--- src/rtl/rst_seq_pkg.sv ---
// Shared types and constants for the reset-domain sequencer.
package rst_seq_pkg;

    typedef enum logic [2:0] {
        ST_WAIT_LOCK   = 3'd0,
        ST_LOCK_SETTLE = 3'd1,
        ST_RELEASE     = 3'd2,
        ST_RUN         = 3'd3,
        ST_SOFT_ASSERT = 3'd4,
        ST_SOFT_DONE   = 3'd5
    } rst_seq_state_e;

    localparam logic [7:0] LOCK_LOST_MAX = 8'd255;

    function automatic int max3(input int a, input int b, input int c);
        int m;
        m = (a > b) ? a : b;
        return (m > c) ? m : c;
    endfunction

endpackage

--- src/rtl/sync_2ff.sv ---
// Two-flop synchronizer for a single asynchronous level, cleared by an async active-high reset.
module sync_2ff (
    input  logic clk,
    input  logic clr,
    input  logic d,
    output logic q
);

    logic meta;

    always_ff @(posedge clk or posedge clr) begin
        if (clr) begin
            meta <= 1'b0;
            q    <= 1'b0;
        end else begin
            meta <= d;
            q    <= meta;
        end
    end

endmodule

--- src/rtl/rst_domain_sequencer.sv ---
// Sequences per-domain resets after PLL lock, with soft-reset handshake and lock-loss recovery.
//
// state          | meaning
// WAIT_LOCK      | all domains in reset, waiting for synchronized lock
// LOCK_SETTLE    | lock seen, letting it settle for LOCK_DELAY cycles
// RELEASE        | releasing domains one per STAGE_DELAY cycles, index 0 first
// RUN            | all domains out of reset, all_ready high
// SOFT_ASSERT    | soft reset: all domains held for SOFT_HOLD cycles
// SOFT_DONE      | ack high, waiting for the requester to drop its request
module rst_domain_sequencer
    import rst_seq_pkg::*;
#(
    parameter int NUM_DOMAINS = 3,
    parameter int LOCK_DELAY  = 100,
    parameter int STAGE_DELAY = 16,
    parameter int SOFT_HOLD   = 8
) (
    input  logic                   clk,
    input  logic                   reset,
    input  logic                   pll_locked,
    input  logic                   soft_rst_req,
    output logic                   soft_rst_ack,
    output logic [NUM_DOMAINS-1:0] domain_rst_n,
    output logic                   all_ready,
    output logic [2:0]             state_dbg,
    output logic [7:0]             lock_lost_cnt
);

    localparam int MAX_DELAY = max3(LOCK_DELAY, STAGE_DELAY, SOFT_HOLD);
    localparam int CNT_W     = $clog2(MAX_DELAY + 1);
    localparam int IDX_W     = $clog2(NUM_DOMAINS + 1);

    rst_seq_state_e         state, state_nxt;
    logic [CNT_W-1:0]       cnt, cnt_nxt;
    logic [IDX_W-1:0]       idx, idx_nxt;
    logic [NUM_DOMAINS-1:0] dom_nxt;
    logic                   ready_nxt, ack_nxt;
    logic [7:0]             lost_nxt;
    logic                   lock_s;

    sync_2ff u_lock_sync (
        .clk (clk),
        .clr (reset),
        .d   (pll_locked),
        .q   (lock_s)
    );

    always_comb begin
        state_nxt = state;
        cnt_nxt   = cnt;
        idx_nxt   = idx;
        dom_nxt   = domain_rst_n;
        ready_nxt = all_ready;
        ack_nxt   = soft_rst_ack;
        lost_nxt  = lock_lost_cnt;

        // Lock loss outranks every other event in every active state.
        if (state != ST_WAIT_LOCK && !lock_s) begin
            state_nxt = ST_WAIT_LOCK;
            cnt_nxt   = '0;
            idx_nxt   = '0;
            dom_nxt   = '0;
            ready_nxt = 1'b0;
            ack_nxt   = 1'b0;
            if (lock_lost_cnt != LOCK_LOST_MAX)
                lost_nxt = lock_lost_cnt + 8'd1;
        end else begin
            unique case (state)
                ST_WAIT_LOCK: begin
                    dom_nxt   = '0;
                    ready_nxt = 1'b0;
                    ack_nxt   = 1'b0;
                    if (lock_s) begin
                        state_nxt = ST_LOCK_SETTLE;
                        cnt_nxt   = '0;
                    end
                end
                ST_LOCK_SETTLE: begin
                    if (cnt == CNT_W'(LOCK_DELAY - 1)) begin
                        state_nxt = ST_RELEASE;
                        cnt_nxt   = '0;
                        idx_nxt   = '0;
                    end else begin
                        cnt_nxt = cnt + 1'b1;
                    end
                end
                ST_RELEASE: begin
                    if (cnt == CNT_W'(STAGE_DELAY - 1)) begin
                        for (int i = 0; i < NUM_DOMAINS; i++)
                            if (idx == IDX_W'(i)) dom_nxt[i] = 1'b1;
                        idx_nxt = idx + 1'b1;
                        cnt_nxt = '0;
                        if (idx == IDX_W'(NUM_DOMAINS - 1)) begin
                            state_nxt = ST_RUN;
                            ready_nxt = 1'b1;
                        end
                    end else begin
                        cnt_nxt = cnt + 1'b1;
                    end
                end
                ST_RUN: begin
                    if (soft_rst_req) begin
                        state_nxt = ST_SOFT_ASSERT;
                        dom_nxt   = '0;
                        ready_nxt = 1'b0;
                        cnt_nxt   = '0;
                    end
                end
                ST_SOFT_ASSERT: begin
                    if (cnt == CNT_W'(SOFT_HOLD - 1)) begin
                        state_nxt = ST_SOFT_DONE;
                        ack_nxt   = 1'b1;
                    end else begin
                        cnt_nxt = cnt + 1'b1;
                    end
                end
                ST_SOFT_DONE: begin
                    if (!soft_rst_req) begin
                        state_nxt = ST_RELEASE;
                        ack_nxt   = 1'b0;
                        idx_nxt   = '0;
                        cnt_nxt   = '0;
                    end
                end
                default: state_nxt = ST_WAIT_LOCK;
            endcase
        end
    end

    always_ff @(posedge clk or posedge reset) begin
        if (reset) begin
            state         <= ST_WAIT_LOCK;
            cnt           <= '0;
            idx           <= '0;
            domain_rst_n  <= '0;
            all_ready     <= 1'b0;
            soft_rst_ack  <= 1'b0;
            lock_lost_cnt <= '0;
        end else begin
            state         <= state_nxt;
            cnt           <= cnt_nxt;
            idx           <= idx_nxt;
            domain_rst_n  <= dom_nxt;
            all_ready     <= ready_nxt;
            soft_rst_ack  <= ack_nxt;
            lock_lost_cnt <= lost_nxt;
        end
    end

    assign state_dbg = state;

endmodule
--- config.mk ---
export PLATFORM = asap7
export DESIGN_NAME = rst_domain_sequencer
export DESIGN_NICKNAME = d
export VERILOG_FILES = /design/src/rtl/rst_seq_pkg.sv /design/src/rtl/sync_2ff.sv /design/src/rtl/rst_domain_sequencer.sv
export SDC_FILE = /design/constraint.sdc
export NUM_CORES = 1
export LEC_CHECK = 0
export BUFFER_PORTS_ARGS = -buffer_cell BUFx4_ASAP7_75t_R
export CAP_MARGIN = 20
export CORE_AREA = 1.5 1.5 8.8 9
export CORNER = TC
export DETAILED_ROUTE_END_ITERATION = 8
export DIE_AREA = 0 0 10.3 10.5
export GPL_TIMING_DRIVEN = 0
export PLACE_DENSITY = 0.64
export SETUP_SLACK_MARGIN = 15.0
export SKIP_LAST_GASP = 1
export SLEW_MARGIN = 20
export SYNTH_ARGS = -nofsm -noshare
export SYNTH_HDL_FRONTEND = slang
export SYNTH_SLANG_ARGS = --single-unit
--- constraint.sdc ---
# times in ps, capacitances in fF
create_clock -name clk -period 370 [get_ports clk]
set_clock_uncertainty 15 [all_clocks]
set_input_delay 74 -clock clk [delete_from_list [all_inputs] [get_ports clk]]
set_output_delay 74 -clock clk [all_outputs]
set_load 1 [all_outputs]
Word-level counts from Yosys, hierarchy flattened
Index checks and enable logic that the tools add are counted.
{"block": "totals", "wordCells": 89, "reg_bits": 27, "in_bits": 4}
{"block": "op_classes", "n_reduce_logical": 17, "addsub": 3, "eq_ne": 21, "n_mux": 37}
{"operator": "7-bit 2-to-1 mux", "n": 7}
{"operator": "7-bit one-hot mux with 6 select lines", "n": 1}
{"operator": "3-bit 2-to-1 mux", "n": 11}
{"operator": "3-bit inequality test (second input constant)", "n": 9}
{"operator": "3-bit one-hot mux with 6 select lines", "n": 1}
{"operator": "4-bit AND reduction", "n": 4}
{"operator": "4-bit nonzero test", "n": 3}
{"operator": "1-bit 2-to-1 mux", "n": 9}
{"operator": "3-bit one-hot mux with 3 select lines", "n": 1}
{"operator": "8-bit by 1-bit adder with 8-bit output (second input constant)", "n": 1}
{"operator": "2-bit 2-to-1 mux", "n": 4}
{"operator": "8-bit inequality test (second input constant)", "n": 1}
{"operator": "7-bit by 1-bit adder with 7-bit output (second input constant)", "n": 1}
{"operator": "7-bit by 3-bit equality test with 1-bit output (second input constant)", "n": 1}
{"operator": "7-bit by 4-bit equality test with 1-bit output (second input constant)", "n": 1}
{"operator": "7-bit equality test (second input constant)", "n": 1}
{"operator": "7-bit AND reduction", "n": 1}
{"operator": "7-bit nonzero test", "n": 1}
{"operator": "3-bit by 2-bit equality test with 1-bit output (second input constant)", "n": 2}
{"operator": "3-bit equality test (second input constant)", "n": 2}
{"operator": "1-bit one-hot mux with 3 select lines", "n": 2}
{"operator": "2-bit one-hot mux with 3 select lines", "n": 1}
{"operator": "5-bit AND reduction", "n": 1}
{"operator": "3-bit by 1-bit equality test with 1-bit output (second input constant)", "n": 1}
{"operator": "11 further kinds", "n": 11}

Logic depth before layout (Yosys ltp)
Gate-level depths: netlist (run 1).
{"block": "logic_depth", "ltp_word": 5, "ltp_mapped": 7, "depth_no_buf": 6}

Cells and area by module
Synthesis (run 1) repeated with hierarchy kept, for this count alone.
{"block": "unflattened", "hier_cells": 197, "area_unflattened_um2": 25.661}
{"module": "rst_domain_sequencer", "area_per_inst_um2": 24.640, "cells_each": 191, "seq_area_each_um2": 9.098, "instances": 1}
{"module": "sync_2ff", "area_per_inst_um2": 1.021, "cells_each": 6, "seq_area_each_um2": 0.758, "instances": 1}

Least setup slack after synthesis (run 1)
No wires, ideal clock.
{"block": "synth_path", "path_kind": "register to register", "start": "reg cnt[0]", "end": "reg state[2] (netlist: state_dbg[2])", "setup_slack_ps": 23.2, "period_less_slack_ps": 346.8, "path_buffers": 0, "arrival_ps": 303.8, "path_stages_with_launch": 7, "required_time_ps": 327.0, "path_cell_list": "DFFASRHQNx1 -> OR3x2 -> OR3x1 -> AND3x1 -> OR4x1 -> OR5x1 -> NAND3x1"}
{"block": "synth_via", "elab_chain_len": 3}
{"element": "from (decl)", "line_no": "rst_domain_sequencer.sv:34", "rtl": "logic [CNT_W-1:0] cnt, cnt_nxt;"}
{"element": "from (signal assigned)", "line_no": "rst_domain_sequencer.sv:141", "rtl": "cnt <= cnt_nxt;"}
{"element": "7-bit equality test (tied with other cells)", "line_no": "rst_domain_sequencer.sv:79", "rtl": "if (cnt == CNT_W'(LOCK_DELAY - 1)) begin"}
{"element": "3-bit inequality test (no line)"}
{"element": "7-bit AND reduction (no line) (*)"}
{"element": "to (signal assigned)", "line_no": "rst_domain_sequencer.sv:140", "rtl": "state <= state_nxt;"}
{"element": "to (decl)", "line_no": "rst_domain_sequencer.sv:33", "rtl": "rst_seq_state_e state, state_nxt;"}
Mark *: on every way between the ends. The rest lies on a longest branch, timed or not.
A chain may end at the register's enable or synchronous reset.

Final worst setup path (run 1)
{"block": "layout_path", "start": "reg cnt[2]", "end": "reg state[2] (netlist: state_dbg[2])"}
The elaborated chain is that of the path after synthesis.

==> results of run 1 <==
worst min-delay path by stage:
stage,to,startpoint,slack (ps),depth (start not counted)
floorplan,u_lock_sync.q,u_lock_sync.meta,32,1
global placement,u_lock_sync.q,u_lock_sync.meta,32,1
detailed placement,u_lock_sync.q,u_lock_sync.meta,33,1
CTS,u_lock_sync.meta,pll_locked,5,1
global route,u_lock_sync.meta,pll_locked,3,1
finish,u_lock_sync.meta,pll_locked,6,1
flip-flops by register name (all words and copies together) (netlist names):
register / count
lock_lost_cnt: 8
cnt: 7
domain_rst_n: 3
state_dbg: 3
idx: 2
soft_rst_ack: 1
u_lock_sync.meta: 1
u_lock_sync.q: 1
cell usage after synthesis, drive strengths merged:
master / n / area (sq um)
INV: 28 / 1.268
DFFASRHQN: 26 / 9.856
OA21: 14 / 1.429
NOR2: 12 / 1.050
AO21: 11 / 0.9623
OR3: 11 / 0.9769
NAND2: 7 / 0.6124
OAI21: 7 / 0.8165
AND2: 6 / 0.5249
OR4: 6 / 0.6269
AND3: 5 / 0.4374
BUF: 5 / 0.4374
AOI21: 4 / 0.4666
OR2: 4 / 0.3499
XNOR2: 4 / 0.6415
AO32: 3 / 0.3499
OR5: 3 / 0.3499
AND4: 2 / 0.2041
AO22: 2 / 0.2624
NAND3: 2 / 0.3208
NOR3: 2 / 0.3208
OA211: 2 / 0.2333
OAI22: 2 / 0.2916
AO221: 1 / 0.1458
OA31: 1 / 0.2187
TIEHI: 1 / 0.04374
layout by cell type, fill, tap and decap left out, types with 5 or more instances in the layout:
cell type	netlist	routed
AND3x1	5	5
OR3x1	10	10
OA21x2	14	14
DFFASRHQNx1	26	26
OAI21x1	7	7
OR4x1	5	5
BUFx4	0	19
BUFx3	2	5
NAND2x1	7	7
AND2x2	6	6
AO21x1	11	11
NOR2x1	12	12
INVx1	25	25
TIEHIx1	1	26
BUFx2	2	5
cells by family after synthesis:
group                  Yosys count  share of synthesized area
buffers and inverters           33                    0.07354
XOR/XNOR                         4                    0.02766
flip-flops                      26                     0.4249
AND/OR/NAND/NOR                 60                     0.2489
other                            1                   0.001886
AO/OA/AOI/OAI                   47                     0.2231
final cells by class:
class / instances / area (sq um) / area share
well taps: 54 / 1.575 / 0.05553
clock inverters: 1 / 0.07290 / 0.002571
multi-input cells: 111 / 11.59 / 0.4087
inverters: 28 / 1.268 / 0.04473
clock buffers: 3 / 0.2187 / 0.007712
plain buffers: 5 / 0.4374 / 0.01542
repair buffers: 22 / 2.202 / 0.07763
tie cells: 26 / 1.137 / 0.04010
flip-flops and latches: 26 / 9.856 / 0.3476
critical path: stages, from the launching register on:
cell and delay (ps):
DFFASRHQNx1 78, OR3x2 50, OR3x1 42, AND3x1 21, OR4x1 53, OR5x1 55
NAND3x1 19
metal layers:
layer  GRT usage  vias up  wire [um]
M7             0        -          0
M6             0        0          0
M5       0.01617        0         10
M4       0.01972       11         35
M3        0.1046       77        224
M2       0.09632      968        155
M1             -      661          -
repair_timing:
item,CTS,global route
setup endpoints to repair,1,1
hold endpoints to repair,0,0
cloned,0,0
setup buffers,1,2
power by group through the flow:
| stage | clock network [W] | logic, W | registers (W) |
|---|---|---|---|
| 3_3_place_gp | 0 | 0.000215 | 0.000116 |
| 2_1_floorplan | 0 | 0.000174 | 0.000114 |
| 5_1_grt | 0.0000388 | 0.000235 | 0.000114 |
| 4_1_cts | 0.0000369 | 0.000223 | 0.000112 |
| 3_5_place_dp | 0 | 0.000218 | 0.000117 |
| 6_report | 0.0000361 | 0.000224 | 0.000112 |
metrics by stage:
stage	cells	area, sq um
4_1_cts	274	28.18
3_5_place_dp	269	27.80
2_1_floorplan	196	24.29
3_3_place_gp	269	27.80
5_1_grt	276	28.36
6_report	276	28.36
==> results summary, run 1 <==
The flow ran to the end, and the final reports show no timing, DRC or antenna violations. The number of slew-limit violations in the final report was 0. The root buffer cell chosen for the clock tree is BUFx2. The number of fill cells came out at 284. The number of DRC violations after detailed routing came out at 0. Global routing finished with a remaining overflow of 0. After detailed routing, the average wire length per cell comes to around 1.5 um.

The first routing iteration left between 40 and 50 violations. The number of CTS-inserted buffers came out at 3. TritonCTS built the clock tree. The area of the core came out at 52.75 sq um. The leakage dissipation is 20.54 nW. The slack of the worst reg-to-reg path came out at 20 ps. The relative contribution of the clock network to total power came out at 0.097. Summed over all nets, the switching power comes to 0.0001572 W.

The number of global-route vias before repair is 1583. The initial standard-cell utilization of the core is 0.4398. The maximum achievable frequency is between 2 and 3 GHz. Setup repair after global routing left no endpoint under its margin. The arrival time of the worst setup path came out at approximately 370 ps. VDD sags by at most 2.168 mV. The register area share after synthesis came out at 0.4249.

The area overhead of the layout relative to synthesis is 22.25%. The die covers roughly 110 sq um. The top-level I/O count is 20.

The end of the worst register-to-register path is state_dbg[2]. The endpoint of the most critical setup path is state_dbg[2]. The number of vias after detailed routing came out at around 1700. The die is about 11 um tall.

The first-pass iteration count of the detailed router is 2. Setup slack closes at ~20 ps. The worst setup path is launched from a flip-flop.

The register share of total power came out at 0.300. The wire length of the first global-routing pass is 709 um. The combinational share of power is 0.603. The synthesized area is around 23 sq um. The number of buffers added to fix hold violations after cts is 0. Tracing the worst setup path back leads to its startpoint at cnt[2].

The congestion estimate from routability-driven global placement came to between 0.5 and 0.6. STA classifies the critical path endpoint as a flip-flop. The combined global-route utilization of all metal layers is 0.04889.

For this run, the number of Yosys warnings is 1. The slew at the pin with the worst max-slew slack is between 200 and 250 ps. Across the run, the number of max-cap violations was 0.

The clock latency reported for the late side of the worst-skew pair came out at approximately 53 ps. The die is between 10 and 15 um wide. The clock period could shrink to 349.5 ps. The number of different library cells in the post-synthesis netlist came out at 31. Gates resized during post-CTS repair numbered 0.

The buffer depth of the longest clock path came out at 2. The number of hold violations in the final report was 0. The critical path required time is 393 ps.

The design draws approximately 0.00037 W. The number of clock sinks came out at 26. The final setup violation count came out at 0.

The fraction of layout cells with a size suffix above 1 is 0.3018. The antenna diode count is 0. In this run the remaining antenna-violating nets after routing total 0.

The critical path is of the reg -> reg type. The design internal power is 0.0002148 W. The worst register-to-register path has a depth of 6.

The via-per-instance ratio came out at between 6 and 7. Before CTS, the worst setup slack after placement is 7.923 ps. The switching portion of total power is 0.4226. In this run, synthesis produced a sequential element count of 26. The total power density per cell area came out at approximately 13000 mW/mm^2.

The type of the tightest min-delay check is in -> reg. The detailed placement HPWL came out at around 330 um. The count of buffers inserted at the top-level ports came out at 19.

The startpoint identified for the worst register-to-register timing path is cnt[2]. Measured on the finished design, the core utilization comes to 0.5376. Along the worst path, the maximum fanout reaches 6. CTS built an H-tree with a depth of 1.

The number of instances in the synthesized netlist is around 170. The per-instance average area after synthesis came out at roughly 0.14 sq um. The final net count is approximately 230. Wires add up to 425 um. The final period utilization came out at 0.9447. After floorplanning, the core was divided into 27 placement rows.

The worst slew slack as a fraction of its limit came out at 0.3226. The pin count of the biggest net entering global routing is 27. The setup TNS after final layout came out at 0 ps. The tightest hold path in the finished design has a slack of 5.915 ps.

The clock transition at the registers of the reported paths is roughly 47 ps.
(Power assumes the default switching activity.)
==> run 2: changes to the inputs <==
--- a/config.mk
+++ b/config.mk
@@ -5,14 +5,15 @@
 export SDC_FILE = /design/constraint.sdc
 export NUM_CORES = 1
 export LEC_CHECK = 0
+export ABC_AREA = 1
 export BUFFER_PORTS_ARGS = -buffer_cell BUFx4_ASAP7_75t_R
 export CAP_MARGIN = 20
-export CORE_AREA = 1.5 1.5 8.8 9
+export CORE_AREA = 1.5 1.5 8.9 11
 export CORNER = TC
 export DETAILED_ROUTE_END_ITERATION = 8
-export DIE_AREA = 0 0 10.3 10.5
+export DIE_AREA = 0 0 10.4 12.5
 export GPL_TIMING_DRIVEN = 0
-export PLACE_DENSITY = 0.64
+export PLACE_DENSITY = 0.63
 export SETUP_SLACK_MARGIN = 15.0
 export SKIP_LAST_GASP = 1
 export SLEW_MARGIN = 20
==> results summary, run 2 <==
The number of different library cells in the post-synthesis netlist is 29 (was 31). The number of buffers added to fix hold violations after cts came out at 0 (unchanged). The number of levels in the clock H-tree came to 1 (unchanged).

The via-per-instance ratio is 5.499 (was 6.221). The slack of the worst reg-to-reg path is 57 ps (was 20 ps). The library cell used most frequently in the layout, excluding fill and tap cells, is NAND2x1. The critical path required time is 387 ps (was 393 ps). The count of buffering cells on the critical path with inverters included came out at 3 (was 0).

The post-layout minimum cycle time is 313.3 ps (was 349.5 ps). The peak supply drop is 2.306 mV (was 2.168 mV). The most frequent cell after synthesis is NAND2x1 (was DFFASRHQNx1). The area share of the largest cell type after synthesis came out at 0.3306 (was 0.4249). The area of the die came out at 130.0 sq um (was 108.2 sq um). The cell at the root of the clock tree is BUFx2 (unchanged). The number of slew-limit violations in the final report was 0 (unchanged). The pin count of the biggest net entering global routing is 27 (unchanged). Status: completed (unchanged). The final net count came out at 272 (was 227). The buffer depth of the longest clock path came out at 2 (unchanged). Setup repair after global routing missed its margin: no (unchanged).

The detailed placement HPWL came to 393.3 um (was 327.7 um). Top cells by area in the synthesized netlist: DFFASRHQNx1 33%, NAND2x1 8.2%, OAI21x1 7.0% (was DFFASRHQNx1 42%, OA21x2 6.2%, INVx1 4.7%). The minimum hold slack came to 7.054 ps (was 5.915 ps). The register area share after synthesis came out at 0.3306 (was 0.4249). The leading register cell type out of synthesis was DFFASRHQNx1 (unchanged). The peak fanout along the critical path came out at 10 (was 6).

The per-instance average area after synthesis is 0.1361 sq um (was 0.1357 sq um). The vertical extent of the die came to 12.50 um (was 10.50 um). The area of the core is 67.42 sq um (was 52.75 sq um).

The final period utilization came out at 0.8467 (was 0.9447). The number of setup buffers added after CTS came to 0 (was 1). The fraction of layout cells with a size suffix above 1 is 0.2809 (was 0.3018). The total length of routed wires is 486 um (was 425 um). The clock transition at the registers of the reported paths is 48 ps (was 47 ps).

The number of CTS-inserted buffers came to 3 (unchanged). The setup TNS after final layout came out at 0 ps (unchanged). The final weighted congestion in routability-driven placement came to 0.5206 (was 0.5382). Leading registers by flop count: lock_lost_cnt: 8 flops, cnt: 7 flops (unchanged). The total power density per cell area is 12760 mW/mm^2 (was 13120 mW/mm^2). The quantity of gates resized following cts is 0 (unchanged). The die outline width is 10.40 um (was 10.30 um).

The antenna diode count is 0 (unchanged). The post-detailed-route wirelength per cell is 1.451 um (was 1.540 um). The synthesis warning total is 1 (unchanged). The maximum achievable frequency came out at 3.192 GHz (was 2.861 GHz). The proportion of synthesized flip-flops having asynchronous set or reset was 1.000 (unchanged). The number of instances in the synthesized netlist is 219 (was 171). The combined global-route utilization of all metal layers came out at 0.04897 (was 0.04889). The number of global-route vias before repair is 1852 (was 1583).

The endpoint kind of the worst setup timing path is a flip-flop (unchanged). The final setup violation count is 0 (unchanged). The worst slew slack as a fraction of its limit is 0.3141 (was 0.3226). The initial standard-cell utilization of the core is 0.4423 (was 0.4398). The leakage dissipation is 27.10 nW (was 20.54 nW). The number of DRC violations after detailed routing was 0 (unchanged).

The clock latency reported for the late side of the worst-skew pair came out at 53 ps (about the same). The overall overflow remaining after global route came out at 0 (unchanged). The startpoint class of the critical path was a flip-flop (unchanged). The type of the tightest min-delay check is in -> reg (unchanged).

The count of buffers inserted at the top-level ports was 19 (unchanged). The total of max-cap violations came out at 0 (unchanged). The number of hold violations in the final report came to 0 (unchanged). The cell accounting for the most synthesized area was DFFASRHQNx1 (unchanged). The synthesized area came out at 29.82 sq um (was 23.20 sq um). The total placed cells including tap cells is 331 (was 269).

The path type of the worst setup path was reg -> reg (unchanged). The wire length of the first global-routing pass is 831 um (was 709 um). The core occupancy in the finished layout came out at 0.5210 (was 0.5376). The number of flip-flops in the largest register is 8 (unchanged). The highest cell delay on the worst timing path came out at 97 ps (was 78 ps). The slew at the pin with the worst max-slew slack is 219.5 ps (was 216.8 ps).

Worst path cell trace: INVx4, BUFx12f, OA21x2, INVx3, AOI21x1, AO21x1, OAI21x1 (was OR3x2, OR3x1, AND3x1, OR4x1, OR5x1, NAND3x1). The area overhead of the layout relative to synthesis is 17.80% (was 22.25%). The number of antenna-violating nets in the routed design came out at 0 (unchanged). The count of routing violations after the opening detailed-route iteration came out at 23 (was 43). The slowest library cell on the worst path is DFFASRHQNx1 (unchanged). The top-level I/O count is 20 (unchanged). The number of non-filler instances in the completed layout is 335 (was 276). The first-pass iteration count of the detailed router is 4 (was 2). Most frequent cells after synthesis: 28 x NAND2x1, 26 x DFFASRHQNx1, 25 x INVx1 (was 26 x DFFASRHQNx1, 25 x INVx1, 14 x OA21x2). Most frequent cells in the layout: 28 x NAND2x1, 26 x DFFASRHQNx1, 26 x TIEHIx1 (was 26 x DFFASRHQNx1, 26 x TIEHIx1, 25 x INVx1). The arrival time of the worst setup path came to 331 ps (was 373 ps).

The CTS tree was done (unchanged). The number of clock sinks is 26 (unchanged). The most flop-heavy register was lock_lost_cnt (unchanged). The critical path's top delay family is compound AO/OA/AOI/OAI gates (was simple AND/OR/NAND/NOR gates). The synthesis-stage register bit count came to 26 (unchanged).

The number of vias after detailed routing was 1842 (was 1717). The count of standard-cell rows is 34 (was 27).
## run 2: where the power goes
group	internal, W	total (W)	leakage (nW)	switching [W]
clock network	0.00000966	0.0000362	0.281	0.0000265
registers	0.0000922	0.000112	4.03	0.0000201
logic	0.000129	0.000300	22.8	0.000171
total	0.000231	0.000448	27.1	0.000217
## run 2: layer usage
| metal | wire (um) | track usage | share of wire |
|---|---|---|---|
| M2 | 186 | 0.1001 | 0.38 |
| M3 | 269 | 0.1120 | 0.55 |
| M4 | 14 | 0.008907 | 0.029 |
| M5 | 16 | 0.01392 | 0.033 |
| M6 | 0 | 0 | 0 |
| M7 | 0 | 0 | 0 |
## run 2: final cells by class
class                      count  area [sq um]
fill                         403         32.29
tap                           68         1.983
buffer                         7         1.371
inverter                      33         1.648
clock buffer                   3        0.2187
sequential                    26         9.856
multi-input combinational    152         16.90
timing repair buffer          19         1.939
clock inverter                 1       0.07290
tie                           26         1.137
## run 2: kinds of logic after synthesis
group	count (synthesis)	synth area share
other cells	1	0.001467
simple gates	89	0.3193
flops	26	0.3306
compound gates	53	0.1936
buf+inv	40	0.1012
xor+xnor	10	0.05379
## run 2: worst paths after layout
kind,to,depth (start not counted),start
setup / recovery,cnt[1],7,state_dbg[2]
hold / removal,u_lock_sync.meta,1,pll_locked
setup reg to reg,cnt[1],7,state_dbg[2]
hold reg to reg,u_lock_sync.q,1,u_lock_sync.meta
max in group asynchronous,domain_rst_n[0],2,reset
min in group asynchronous,cnt[6],2,reset
## run 2: per-stage QoR
stage          setup slack, ps  instance area (sq um)   power, W
2_1_floorplan            85.75                  30.91  0.0003663
3_3_place_gp             65.49                  34.83  0.0004163
3_5_place_dp             64.90                  34.83  0.0004177
4_1_cts                  57.53                  35.12  0.0004540
5_1_grt                  48.39                  35.12  0.0004705
6_report                 56.73                  35.12  0.0004483
==> run 3: changes to the inputs <==
--- a/config.mk
+++ b/config.mk
@@ -13,7 +13,7 @@
 export DETAILED_ROUTE_END_ITERATION = 8
 export DIE_AREA = 0 0 10.4 12.5
 export GPL_TIMING_DRIVEN = 0
-export PLACE_DENSITY = 0.63
+export PLACE_DENSITY = 0.65
 export SETUP_SLACK_MARGIN = 15.0
 export SKIP_LAST_GASP = 1
 export SLEW_MARGIN = 20
==> constraint.sdc (replaced) <==
# times in ps, capacitances in fF
create_clock -name clk -period 280 [get_ports clk]
set_clock_uncertainty 15 [all_clocks]
set_input_delay 56 -clock clk [delete_from_list [all_inputs] [get_ports clk]]
set_output_delay 56 -clock clk [all_outputs]
set_load 1 [all_outputs]
==> results summary, run 3 (synthesis gave the netlist of run 2 again) <==
Status: complete, but fails checks (was completed). The checks that failed: negative setup slack. The clock latency reported for the late side of the worst-skew pair was 54 ps (was 53 ps). The total of max-cap violations came out at 0 (unchanged). The routed length on M2 came out at 189 um (was 186 um). The area overhead of the layout relative to synthesis came to 31.25% (was 17.80%). The minimum hold slack came out at 19.53 ps (was 7.054 ps). The final worst setup slack came out at -4.728 ps (was 56.73 ps). The number of DRC violations after detailed routing was 0 (unchanged).

The core occupancy in the finished layout was 0.5805 (was 0.5210). The maximum achievable frequency came out at 3.512 GHz (was 3.192 GHz). The wire length of the first global-routing pass came out at 861 um (was 831 um). The post-layout minimum cycle time came out at 284.7 ps (was 313.3 ps). The startpoint class of the critical path is a flip-flop (unchanged). The startpoint of the lowest-slack hold path is pll_locked (unchanged). The relative contribution of the clock network to total power came out at 0.075 (was 0.081). The type of the tightest min-delay check is in -> reg (unchanged). The leakage dissipation came out at 34.94 nW (was 27.10 nW).

The CTS tree is done (unchanged). The most flop-heavy register is lock_lost_cnt (unchanged). The count of buffers inserted at the top-level ports came out at 19 (unchanged). The total power density per cell area is 16900 mW/mm^2 (was 12760 mW/mm^2). The total length of routed wires came out at 524 um (was 486 um). Leading registers by flop count: lock_lost_cnt: 8 flops, cnt: 7 flops (unchanged).

The via-per-instance ratio came out at 5.472 (was 5.499). The buffer depth of the longest clock path is 2 (unchanged). The combinational share of power came out at 0.708 (was 0.669).

The switching portion of total power came out at 0.4638 (was 0.4847). Setup repair after global routing missed its margin: yes (was no). The design internal power is 0.0003546 W (was 0.0002310 W). The critical path required time is 301 ps (was 387 ps). The antenna diode count is 0 (unchanged). The number of CTS-inserted buffers came out at 3 (unchanged).

The instance count along the most critical hold path came out at 3 (was 1). The commonest non-fill, non-tap cell in the layout is NAND2x1 (unchanged). The area of the die came out at 130.0 sq um (unchanged). The count of routing violations after the opening detailed-route iteration is 15 (was 23). The final period utilization is 1.017 (was 0.8467). The top-level I/O count came out at 20 (unchanged). The clock transition at the registers of the reported paths came to 50 ps (was 48 ps). The power dissipated by switching net loads is 0.0003067 W (was 0.0002173 W). The detailed placement HPWL came out at 397.6 um (was 393.3 um). The register share of total power is 0.217 (was 0.250). The number of global-route vias before repair came out at 1958 (was 1852).

Most frequent cells in the layout: 27 x NAND2x1, 26 x DFFASRHQNx1, 26 x TIEHIx1 (was 28 x NAND2x1, 26 x DFFASRHQNx1, 26 x TIEHIx1). The final net count is 306 (was 272). The worst reg-to-reg path cell count came out at 7 (unchanged). The slack of the worst reg-to-reg path came out at -5 ps (was 57 ps). The overall overflow remaining after global route is 0 (unchanged). The peak fanout along the critical path came to 8 (was 10). The final setup violation count is 10 (was 0). The wire length on M4 is 16 um (was 14 um). The fraction of layout cells with a size suffix above 1 came out at 0.3787 (was 0.2809). The worst setup slack before clock tree synthesis came out at -21.12 ps (was 64.90 ps). The number of levels in the clock H-tree is 1 (unchanged). The peak supply drop is 3.722 mV (was 2.306 mV). The number of antenna-violating nets in the routed design came out at 0 (unchanged). The first-pass iteration count of the detailed router is 2 (was 4). The number of clock sinks is 26 (unchanged). The initial standard-cell utilization of the core came to 0.4423 (unchanged). The combined global-route utilization of all metal layers came out at 0.05075 (was 0.04897). The die outline width is 10.40 um (unchanged). The worst slew slack as a fraction of its limit came out at 0.3141 (about the same).

The post-detailed-route wirelength per cell is 1.420 um (was 1.451 um). The detailed-routed wire length on M3 was 297 um (was 269 um). The origin of the critical flop-to-flop path is state_dbg[2] (unchanged).

The count of standard-cell rows came to 34 (unchanged). The setup TNS after final layout is -28.41 ps (was 0 ps). The number of hold violations in the final report came to 0 (unchanged).

The pin count of the biggest net entering global routing came out at 27 (unchanged). The vertical extent of the die came out at 12.50 um (unchanged). The number of vias after detailed routing came to 2019 (was 1842). The endpoint kind of the worst setup timing path was a flip-flop (unchanged). The cell at the root of the clock tree was BUFx2 (unchanged). The path type of the worst setup path is reg -> reg (unchanged). The number of slew-limit violations in the final report is 0 (unchanged).

The area of the core is 67.42 sq um (unchanged). The end of the worst register-to-register path is cnt[1] (unchanged). The final weighted congestion in routability-driven placement is 0.5160 (was 0.5206).

The number of flip-flops in the largest register came out at 8 (unchanged). The slew at the pin with the worst max-slew slack is 219.5 ps (about the same). The arrival time of the worst setup path is 306 ps (was 331 ps).

The endpoint with the worst hold slack is u_lock_sync.meta (unchanged).
[run 3: how the worst max path moves through the flow]
stage | endpoint | slack, ps | startpoint
after floorplan | idx[0] | -4 | state_dbg[2]
after global placement | domain_rst_n[2] | -21 | state_dbg[2]
after detailed placement | domain_rst_n[2] | -21 | state_dbg[2]
after CTS | soft_rst_ack | -2 | state_dbg[2]
after global routing | state_dbg[0] | -11 | state_dbg[2]
final | cnt[1] | -5 | state_dbg[2]
[run 3: layer usage]
metal  global-route usage  vias to the layer above  share of wire
M1                      -                      825              -
M2                0.09753                     1130           0.36
M3                 0.1194                       46           0.57
M4                0.01014                       18          0.031
M5                0.01618                        0          0.038
M6                      0                        0              0
M7                      0                        -              0
[run 3: power groups by stage]
| stage | Clock [W] | Sequential (W) | Combinational (W) |
|---|---|---|---|
| finish | 0.0000499 | 0.000143 | 0.000468 |
| floorplan | 0 | 0.000149 | 0.000335 |
| global route | 0.0000545 | 0.000145 | 0.000491 |
| global placement | 0 | 0.000152 | 0.000399 |
| CTS | 0.0000506 | 0.000144 | 0.000450 |
| detailed placement | 0 | 0.000152 | 0.000400 |
[run 3: final cells by class]
| cell class | count | area (sq um) |
|---|---|---|
| Clock buffer | 3 | 0.2187 |
| Fill cell | 385 | 28.29 |
| Clock inverter | 1 | 0.07290 |
| Timing Repair Buffer | 53 | 5.453 |
| Inverter | 33 | 1.735 |
| Tie cell | 26 | 1.137 |
| Buffer | 7 | 1.341 |
| Sequential cell | 26 | 9.856 |
| Tap cell | 68 | 1.983 |
| Multi-Input combinational cell | 152 | 17.34 |
[run 3: what timing repair did]
item,4_1_cts,5_1_grt
hold buffers,1,1
endpoints found under the hold margin,1,1
setup buffers,22,9
gates cloned,1,0
pin swaps,7,7
setup endpoints to repair,26,28
gates resized for setup,12,7
[run 3: worst max-delay path, cell delays in order, from the launching register on]
cell and delay, ps:
DFFASRHQNx1 83, INVx4 16, BUFx12f 21, OA21x2 36, INVx3 20, AOI21x1 30
AO21x1 35, OAI21x1 9
[run 3: per-stage QoR]
step	total power [W]	area, sq um	cells
2_1_floorplan	0.0004846	30.91	244
3_3_place_gp	0.0005510	34.83	331
3_5_place_dp	0.0005528	34.83	331
4_1_cts	0.0006450	37.82	359
5_1_grt	0.0006904	39.13	369
6_report	0.0006613	39.13	369
